==> src/rtl/clk_div_ctrl.sv <==
// Programmable square-wave clock divider with start/stop sequencing.
// Ports: clk_in/reset, en, cfg_valid/cfg_half/cfg_ready/cfg_err, clk_out, tick_rise/tick_fall, running, cur_half.
module clk_div_ctrl #(
  parameter int unsigned DIV_WIDTH    = 16,
  parameter int unsigned DEFAULT_HALF = 195
) (
  input  logic                 clk_in,
  input  logic                 reset,
  input  logic                 en,
  input  logic                 cfg_valid,
  input  logic [DIV_WIDTH-1:0] cfg_half,
  output logic                 cfg_ready,
  output logic                 cfg_err,
  output logic                 clk_out,
  output logic                 tick_rise,
  output logic                 tick_fall,
  output logic                 running,
  output logic [DIV_WIDTH-1:0] cur_half
);

  typedef enum logic [1:0] {
    IDLE,
    RUN,
    STOPPING
  } state_t;

  localparam logic [DIV_WIDTH-1:0] DEF_HALF = DIV_WIDTH'(DEFAULT_HALF);
  localparam logic [DIV_WIDTH-1:0] ONE      = DIV_WIDTH'(1);

  state_t               state_q, state_d;
  logic [DIV_WIDTH-1:0] count_q, count_d;
  logic [DIV_WIDTH-1:0] half_q, half_d;
  logic [DIV_WIDTH-1:0] phalf_q, phalf_d;
  logic                 pend_q, pend_d;
  logic                 clk_q, clk_d;
  logic                 rise_q, rise_d;
  logic                 fall_q, fall_d;
  logic                 err_q, err_d;
  logic                 run_q, run_d;

  logic                 accept;
  logic                 boundary;
  logic                 to_idle;

  assign accept   = cfg_valid & ~pend_q;
  // >= rather than == so a count left above a new limit still wraps
  assign boundary = count_q >= (half_q - ONE);

  always_comb begin
    state_d = state_q;
    count_d = count_q;
    half_d  = half_q;
    phalf_d = phalf_q;
    pend_d  = pend_q;
    clk_d   = clk_q;
    rise_d  = 1'b0;
    fall_d  = 1'b0;
    err_d   = 1'b0;
    to_idle = 1'b0;

    unique case (state_q)
      IDLE: begin
        count_d = '0;
        clk_d   = 1'b0;
        if (en) state_d = RUN;
      end
      RUN, STOPPING: begin
        if (boundary) begin
          count_d = '0;
          clk_d   = ~clk_q;
          rise_d  = ~clk_q;
          fall_d  = clk_q;
        end else begin
          count_d = count_q + ONE;
        end
        if (state_q == RUN) begin
          if (!en) begin
            // leave immediately on a low level, else finish the high phase
            if (!clk_d) begin
              state_d = IDLE;
              count_d = '0;
              to_idle = 1'b1;
            end else begin
              state_d = STOPPING;
            end
          end
        end else begin
          if (en) begin
            state_d = RUN;
          end else if (boundary) begin
            state_d = IDLE;
            to_idle = 1'b1;
          end
        end
      end
      default: begin
        state_d = IDLE;
        count_d = '0;
        clk_d   = 1'b0;
      end
    endcase

    // pending value lands at a period end or on the way to idle
    if (pend_q && (fall_d || to_idle)) begin
      half_d = phalf_q;
      pend_d = 1'b0;
    end

    if (accept) begin
      if (cfg_half == '0) begin
        err_d = 1'b1;
      end else if (state_q == IDLE || to_idle) begin
        half_d = cfg_half;
      end else begin
        phalf_d = cfg_half;
        pend_d  = 1'b1;
      end
    end
  end

  assign run_d = (state_d != IDLE);

  always_ff @(posedge clk_in) begin
    if (reset) begin
      state_q <= IDLE;
      count_q <= '0;
      half_q  <= DEF_HALF;
      phalf_q <= DEF_HALF;
      pend_q  <= 1'b0;
      clk_q   <= 1'b0;
      rise_q  <= 1'b0;
      fall_q  <= 1'b0;
      err_q   <= 1'b0;
      run_q   <= 1'b0;
    end else begin
      state_q <= state_d;
      count_q <= count_d;
      half_q  <= half_d;
      phalf_q <= phalf_d;
      pend_q  <= pend_d;
      clk_q   <= clk_d;
      rise_q  <= rise_d;
      fall_q  <= fall_d;
      err_q   <= err_d;
      run_q   <= run_d;
    end
  end

  assign cfg_ready = ~pend_q;
  assign cfg_err   = err_q;
  assign clk_out   = clk_q;
  assign tick_rise = rise_q;
  assign tick_fall = fall_q;
  assign running   = run_q;
  assign cur_half  = half_q;

endmodule
==> config.mk <==
export PLATFORM = asap7
export DESIGN_NAME = clk_div_ctrl
export DESIGN_NICKNAME = d
export VERILOG_FILES = /design/src/rtl/clk_div_ctrl.sv
export SDC_FILE = /design/constraint.sdc
export NUM_CORES = 1
export LEC_CHECK = 0
export BUFFER_PORTS_ARGS = -buffer_cell BUFx2_ASAP7_75t_R
export CORE_UTILIZATION = 40
export CORNER = BC
export DETAILED_ROUTE_END_ITERATION = 8
export HOLD_SLACK_MARGIN = 12.0
export PLACE_DENSITY = 0.63
export SYNTH_ARGS = -nofsm -noshare
export SYNTH_HDL_FRONTEND = slang
export SYNTH_SLANG_ARGS = --single-unit
==> constraint.sdc <==
# times in ps, capacitances in fF
create_clock -name clk_in -period 430 [get_ports clk_in]
set_input_delay 129 -clock clk_in [delete_from_list [all_inputs] [get_ports clk_in]]
set_output_delay 129 -clock clk_in [all_outputs]
set_load 0.5 [all_outputs]
==> impl_metrics.yaml, run 1 <==
clocking:
  cts_buffer_depth: 2
  cts-root-buf: "BUFx4"
  ctsHoldBuffers: 0
  cts_setup_buffers: 0
  path_clk_slew_ps: 25
  clock-sinks: 56
  cts_made_buffers: 5
  cts-htree-levels: 2
  cts_tree: "built"
  ctsResizeCount: 0
  clkLatencyLatePin_ps: 47
yosys:
  ys_types: 42
  yosys.area_share.adder: 0.00229
  avgSynthCellArea_um2: 0.125
  synth-xor-area-share: 0.0532
  yosys_warnings: 1
  synth_compound_area_frac: 0.288
  seq_area_frac_synth: 0.285
  synth_cells: 457
  ys.flop_type: "DFFHQNx1"
  synth_seq_cells: 56
  synth_async_sr_flop_share: 0
  synthesis.area_um2: 57.2
  synth_comb_area_leader: "compound AO/OA/AOI/OAI gates"
  synth-simple-area-share: 0.269
  syn_nets: 477
worst_setup_path:
  worstSetupPathType: "flop to flop"
  arrival_ps: 426
  critPathRequiredTime_ps: 470
  startpoint_type: "flop"
  path_max_fanout: 13
  crit_path_end_kind: "flop"
pwr:
  p_leak_nw: 36.2
  ir_drop_uv: 2310
  power.density_nw_per_um2: 6610
run:
  maxCapViolations: 0
sta:
  setup_violations: 0
  fin_crit_ps: 386
  slew_headroom: 0.666
  tightest_slew_ps: 107
  hold_viol: 0
  skew_ps: 3.74
  period_share: 0.898
  max_freq_ghz: 2.59
  rsz0062_at_grt: "no"
  report.final.slew_viol_count: 0
  setup-tns-final_ps: 0
  setup_ws_ps: 43.7
outcome:
  outcome: "completed"
route:
  wl_per_cell_um: 2.11
  drt-initial-drc-count: 132
  wl_m3_um: 592
  wl_m4_um: 88
  drt-total-wl_um: 1200
  ant_nets: 0
  vias: 4295
  avgViaCountPerCell: 7.56
  wirelength_m2_um: 481
  drt_first_pass_iters: 4
  drc: 0
grt:
  use_m3: 0.154
  grt_use_total: 0.0761
  grt_pass1_vias: 3919
  grt_max_degree: 33
  grt_busiest_layer: "M2"
  overflow: 0
  m4_usage: 0.0184
  grt_first_pass_wirelength_um: 1900
  gr-usage-m2: 0.175
final_layout:
  final_nets: 499
  final_cell_mix: "INVx1 (64), DFFHQNx1 (56), OR3x1 (45)"
  n_fill_cell: 697
  syn_to_final_growth_pct: 7.21
  antennaDiodeCount: 0
  drive_gt1_frac: 0.319
  finalInstanceArea_um2: 61.4
  final_common_cell: "INVx1"
worst_hold_path:
  hold_class: "flop to flop"
placed_design:
  place_area_um2: 60.5
  finalWeightedCongestion: 0.541
  post-place-ws_ps: 45.7
  hpwlAfterDp_um: 904
  port_buffers: 41
floorplanning:
  die_h_um: 14.0
  coreArea_um2: 142
  ios: 42
  num_rows: 44
  die-area_um2: 195
  die_w_um: 14.0
  initial_core_util: 0.404
==> final cells by class <==
type / count / area [um^2] / share of cell area
Clock buffer: 5 / 0.510 / 0.00832
Sequential cell: 56 / 16.3 / 0.266
Tap cell: 88 / 2.57 / 0.0418
Timing Repair Buffer: 50 / 3.78 / 0.0615
Clock inverter: 3 / 0.335 / 0.00546
Multi-Input combinational cell: 302 / 35.1 / 0.571
Inverter: 64 / 2.80 / 0.0456
==> synthesized netlist by cell type (all sizes together), types with 5 or more instances <==
cell     n  area (um^2)
NAND2   18         1.63
OR2     12         1.05
AO21    30         2.64
AND5     9         1.22
OA21     7        0.714
XNOR2   16         2.57
AND3    24         2.10
DFFHQN  56         16.3
AOI211  13         2.27
BUF     35         3.06
AND2    14         1.22
OAI21    8        0.933
OR3     45         3.94
AOI21   11         1.28
OR5      5        0.583
OA221   12         2.80
AND4    21         2.16
NAND3    5        0.933
INV     64         2.80
AO221    7         1.02
OA211   18         2.10
==> flip-flops by register name (all words and copies together) (netlist names) <==
register	count
running	1
count_q	16
state_q	2
clk_out	1
tick_rise	1
cfg_err	1
phalf_q	16
tick_fall	1
cur_half	16
pend_q	1
==> through the flow <==
stage,power (mW),utilization,hold slack (ps),cells
after global routing,0.417,0.433,42.6,568
after detailed placement,0.304,0.427,40.1,560
after global placement,0.303,0.427,40.4,560
after CTS,0.408,0.433,41.4,568
after floorplan,0.287,-,39.1,457
final,0.406,0.433,41.1,568
==> kinds of logic after synthesis <==
kind of cell	Yosys count
adders and majority gates	1
buffers and inverters	99
xor gates and xnor gates	19
and+or+nand+nor	159
DFF	56
AOI/OAI and AO/OA	123
==> layer usage <==
metal	up-vias	share of wire
M7	-	0
M1	1697	-
M5	0	0.028
M2	2327	0.40
M3	235	0.49
M6	0	0
M4	36	0.074
==> path summary, 6_finish.rpt <==
kind / start / end / slack [ps] / depth (start not counted)
max: cur_half[8] / cur_half[14] / 44 / 10
min: phalf_q[4] / phalf_q[4] / 41 / 1
max reg2reg: cur_half[8] / cur_half[14] / 44 / 10
min reg2reg: phalf_q[4] / phalf_q[4] / 41 / 1
==> power breakdown <==
group / internal (mW) / switching [mW]
Clock: 0.0350 / 0.0746
Combinational: 0.0388 / 0.0407
Sequential: 0.205 / 0.0120
==> critical path: stages (launching register included) <==
cell	delay [ps]
DFFHQNx1	61
AND4x1	36
AND5x1	33
XNOR2x2	23
XNOR2x2	24
OR3x1	20
AO21x1	20
AO21x1	44
AO21x2	40
OAI22x1	44
OA221x2	25
(Power assumes the default switching activity.)
==> run 2, diff against run 1 <==
Settings changed: REMOVE_ABC_BUFFERS from default to 1.
==> impl_metrics.yaml, run 2 (synthesized netlist as in run 1, its figures left out) <==
outcome:
  outcome: "completed"
sta:
  period_share: 0.913
  tightest_slew_ps: 115
  report.final.slew_viol_count: 0
  rsz0062_at_grt: "no"
  skew_ps: 3.63
  hold_viol: 0
  fin_crit_ps: 393
  slew_headroom: 0.642
  max_freq_ghz: 2.55
  setup_violations: 0
  setup-tns-final_ps: 0
route:
  avgViaCountPerCell: 7.49
  drt-total-wl_um: 1160
  wl_per_cell_um: 2.04
  wirelength_m2_um: 467
  ant_nets: 0
  drt_first_pass_iters: 4
  drc: 0
  wl_m3_um: 568
  top_layer: "M5"
  vias: 4238
  wl_m4_um: 83
  drt-initial-drc-count: 110
floorplanning:
  die-area_um2: 195
  initial_core_util: 0.404
  die_h_um: 14.0
  coreArea_um2: 142
  die_w_um: 14.0
  ios: 42
  num_rows: 44
pwr:
  power.density_nw_per_um2: 6540
  switching_share: 0.291
  seqPwrFrac: 0.540
  p_leak_nw: 36.0
  net-switching-power_mw: 0.116
  combPwrFrac: 0.197
  ir_drop_uv: 1760
  p_int_mw: 0.284
  p_clk_frac: 0.262
worst_hold_path:
  hold_class: "flop to flop"
clocking:
  ctsResizeCount: 0
  path_clk_slew_ps: 23
  cts_setup_buffers: 0
  clock-sinks: 56
  ctsHoldBuffers: 0
  cts_tree: "built"
  cts-htree-levels: 2
  clkLatencyLatePin_ps: 46
  cts-root-buf: "BUFx4"
  cts_buffer_depth: 2
  cts_made_buffers: 5
final_layout:
  drive_gt1_frac: 0.316
  antennaDiodeCount: 0
  syn_to_final_growth_pct: 6.85
  final_common_cell: "INVx1"
  stdcell_count: 566
  final_nets: 497
  final_cell_mix: "INVx1 (64), DFFHQNx1 (56), OR3x1 (45)"
worst_setup_path:
  crit_path_end_kind: "flop"
  startpoint_type: "flop"
  max_stage_delay_ps: 60
  crit_chain: "AND4x1 -> AND5x1 -> XNOR2x2 -> XNOR2x2 -> OR3x1 -> AO21x1 -> AO21x1 -> BUFx3 -> AO21x1 -> BUFx3 -> AND5x1 -> AOI21x1"
  arrival_ps: 427
  slowest_stage: "DFFHQNx1"
  critPathRequiredTime_ps: 465
  crit_top_cell: "AO21x1"
  worstSetupPathType: "flop to flop"
  path_max_fanout: 19
grt:
  overflow: 0
  grt_use_total: 0.0739
  grt_first_pass_wirelength_um: 1850
  grt_max_degree: 39
  grt_pass1_vias: 3843
placed_design:
  dp.cells: 558
  finalWeightedCongestion: 0.565
  hpwlAfterDp_um: 885
  port_buffers: 41
run:
  maxCapViolations: 0
==> run 2: changes by cell type in the layout (fill, tap and decap cells not counted), sizes merged <==
cell / delta
INV: -2
==> run 2: power groups by stage <==
stage | clock network [mW] | logic, mW | registers (mW)
6_report | 0.105 | 0.0790 | 0.216
4_1_cts | 0.108 | 0.0795 | 0.216
2_1_floorplan | 0 | 0.0568 | 0.223
3_5_place_dp | 0 | 0.0794 | 0.224
5_1_grt | 0.113 | 0.0829 | 0.217
3_3_place_gp | 0 | 0.0789 | 0.224
==> run 2: final cells by class <==
type	count	area (um^2)
Fill cell	733	80.6
Multi-Input combinational cell	302	35.1
Clock buffer	7	0.744
Clock inverter	1	0.0729
Inverter	64	2.80
Tap cell	88	2.57
Sequential cell	56	16.3
Timing Repair Buffer	48	3.60
==> run 2: through the flow <==
| step | setup WS [ps] | hold slack, ps | utilization | power, mW | cell area [um^2] |
|---|---|---|---|---|---|
| 3_3_place_gp | 44.7 | 40.2 | 0.426 | 0.303 | 60.3 |
| 2_1_floorplan | -6.15 | 38.8 | - | 0.280 | 54.2 |
| 6_report | 37.4 | 40.8 | 0.431 | 0.400 | 61.2 |
| 3_5_place_dp | 42.0 | 40.5 | 0.426 | 0.303 | 60.3 |
| 5_1_grt | 27.6 | 42.0 | 0.431 | 0.413 | 61.2 |
| 4_1_cts | 43.3 | 41.3 | 0.431 | 0.403 | 61.2 |
==> run 2: routing by layer <==
layer  vias up  track usage
M4          35       0.0186
M1        1693            -
M3         202        0.148
M6           0            0
M7           -            0
M2        2308        0.170
M5           0       0.0211
==> run 2: worst max-delay path: cells and delay by family (launching register included) <==
kind | cells | cell delay [ps]
xor gates and xnor gates | 2 | 48
and+or+nand+nor | 4 | 113
AOI/OAI and AO/OA | 4 | 92
DFF | 1 | 60
buffers and inverters | 2 | 58
==> run 2: worst paths after layout <==
path / start / end / slack [ps] / cells after the start
min reg2reg: phalf_q[14] / phalf_q[14] / 41 / 1
max reg2reg: cur_half[8] / phalf_q[0] / 37 / 12
max: cur_half[8] / phalf_q[0] / 37 / 12
min: phalf_q[14] / phalf_q[14] / 41 / 1
==> run 3, diff against run 2 <==
Settings changed: RECOVER_POWER from default to 50.
==> impl_metrics.yaml, run 3 (synthesized netlist as in run 1, its figures left out) <==
worst_hold_path:
  holdPathStages: 1
  min_to: "phalf_q[14]"
  hold_start: "phalf_q[14]"
  hold_class: "flop to flop"
worst_setup_path:
  arrival_ps: 436
  path_max_fanout: 19
  r2r-start: "cur_half[1]"
  critPathRequiredTime_ps: 465
  startpoint_type: "flop"
  timing.rr.end: "phalf_q[0]"
  slowest_stage: "DFFHQNx1"
  crit_chain: "AND5x1 -> AND5x1 -> XNOR2x2 -> XNOR2x2 -> OR3x1 -> AO21x1 -> AO21x1 -> BUFx3 -> AO21x1 -> BUFx3 -> AND5x1 -> AOI21x1"
  worstSetupPathType: "flop to flop"
  rr_worst_depth: 12
  ff2ff_setup_slack_ps: 29
  max_stage_delay_ps: 51
  crit_path_end_kind: "flop"
sta:
  fin_crit_ps: 401
  slew_headroom: 0.646
  rsz0062_at_grt: "no"
  hold_viol: 0
  report.final.slew_viol_count: 0
  max_freq_ghz: 2.49
  setup_violations: 0
  tightest_slew_ps: 113
  period_share: 0.933
  setup_ws_ps: 28.8
  skew_ps: 3.34
  holdWs_ps: 40.9
clocking:
  cts-htree-levels: 2
  ctsHoldBuffers: 0
  ctsResizeCount: 0
  clock-sinks: 56
  cts_buffer_depth: 2
  cts_setup_buffers: 0
  clkLatencyLatePin_ps: 46
  cts_tree: "built"
  path_clk_slew_ps: 23
  cts_made_buffers: 5
  cts-root-buf: "BUFx4"
grt:
  grt_first_pass_wirelength_um: 1850
  overflow: 0
  grt_pass1_vias: 3843
  grt_use_total: 0.0739
  grt_max_degree: 39
floorplanning:
  die_h_um: 14.0
  die_w_um: 14.0
  initial_core_util: 0.404
  coreArea_um2: 142
  die-area_um2: 195
  ios: 42
  num_rows: 44
run:
  maxCapViolations: 0
pwr:
  ir_drop_uv: 1770
  power.density_nw_per_um2: 6570
  total_power_mw: 0.400
  p_leak_nw: 35.8
route:
  drt_first_pass_iters: 4
  vias: 4252
  drt-initial-drc-count: 106
  wl_per_cell_um: 2.05
  drc: 0
  ant_nets: 0
  avgViaCountPerCell: 7.51
  drt-total-wl_um: 1160
final_layout:
  syn_to_final_growth_pct: 6.50
  stdcell_count: 566
  drive_gt1_frac: 0.314
  final_common_cell: "INVx1"
  final_nets: 497
  finalInstanceArea_um2: 61.0
  final_cell_mix: "INVx1 (64), DFFHQNx1 (56), OR3x1 (45)"
  antennaDiodeCount: 0
placed_design:
  post-place-ws_ps: 42.0
  port_buffers: 41
  hpwlAfterDp_um: 885
  place_area_um2: 60.3
  dp.cells: 558
  finalWeightedCongestion: 0.565
outcome:
  outcome: "completed"
## run 3: changes by cell type in the layout (fill, tap and decap cells not counted)
| cell | previous run | this run |
|---|---|---|
| BUFx2 | 41 | 43 |
| AND5x2 | 1 | 0 |
| AND5x1 | 8 | 9 |
| BUFx3 | 7 | 5 |
## run 3: worst max-delay path: cells and delay by family, from the launching register on
kind | cells | cell delay [ps]
simple gates | 4 | 130
buf+inv | 2 | 59
flops | 1 | 51
compound gates | 4 | 92
xor+xnor | 2 | 48
## run 3: per-layer routing
| layer | GRT usage | vias to the layer above | routed length, um | share of wire |
|---|---|---|---|---|
| M2 | 0.170 | 2329 | 467 | 0.40 |
| M4 | 0.0186 | 35 | 82 | 0.071 |
| M5 | 0.0211 | 0 | 37 | 0.032 |
| M1 | - | 1693 | - | - |
| M6 | 0 | 0 | 0 | 0 |
| M7 | 0 | - | 0 | 0 |
| M3 | 0.148 | 195 | 572 | 0.49 |
## run 3: worst max path at each step
stage	start	end	slack, ps	cells past startpoint
after global placement	cfg_half[2]	cur_half[14]	45	10
after global routing	cur_half[1]	phalf_q[0]	19	12
after floorplan	cur_half[8]	cur_half[10]	-6	10
final	cur_half[1]	phalf_q[0]	29	12
after CTS	cur_half[8]	cur_half[13]	43	10
after detailed placement	cur_half[8]	cur_half[13]	42	10
## run 3: cell type report
| class | count | area [um^2] |
|---|---|---|
| clock inverter | 1 | 0.0729 |
| fill | 737 | 80.8 |
| inverter | 64 | 2.80 |
| tap | 88 | 2.57 |
| multi-input combinational | 302 | 34.9 |
| sequential | 56 | 16.3 |
| clock buffer | 7 | 0.744 |
| timing repair buffer | 48 | 3.57 |
## run 3: power breakdown
| part | switching, mW | internal [mW] |
|---|---|---|
| Sequential | 0.0113 | 0.205 |
| Combinational | 0.0403 | 0.0385 |
| Clock | 0.0651 | 0.0407 |
| Total | 0.117 | 0.284 |
## run 3: stage by stage
stage,setup TNS (ps),util
floorplan,-73.8,-
global placement,0,0.426
detailed placement,0,0.426
CTS,0,0.431
global route,0,0.430
finish,0,0.430
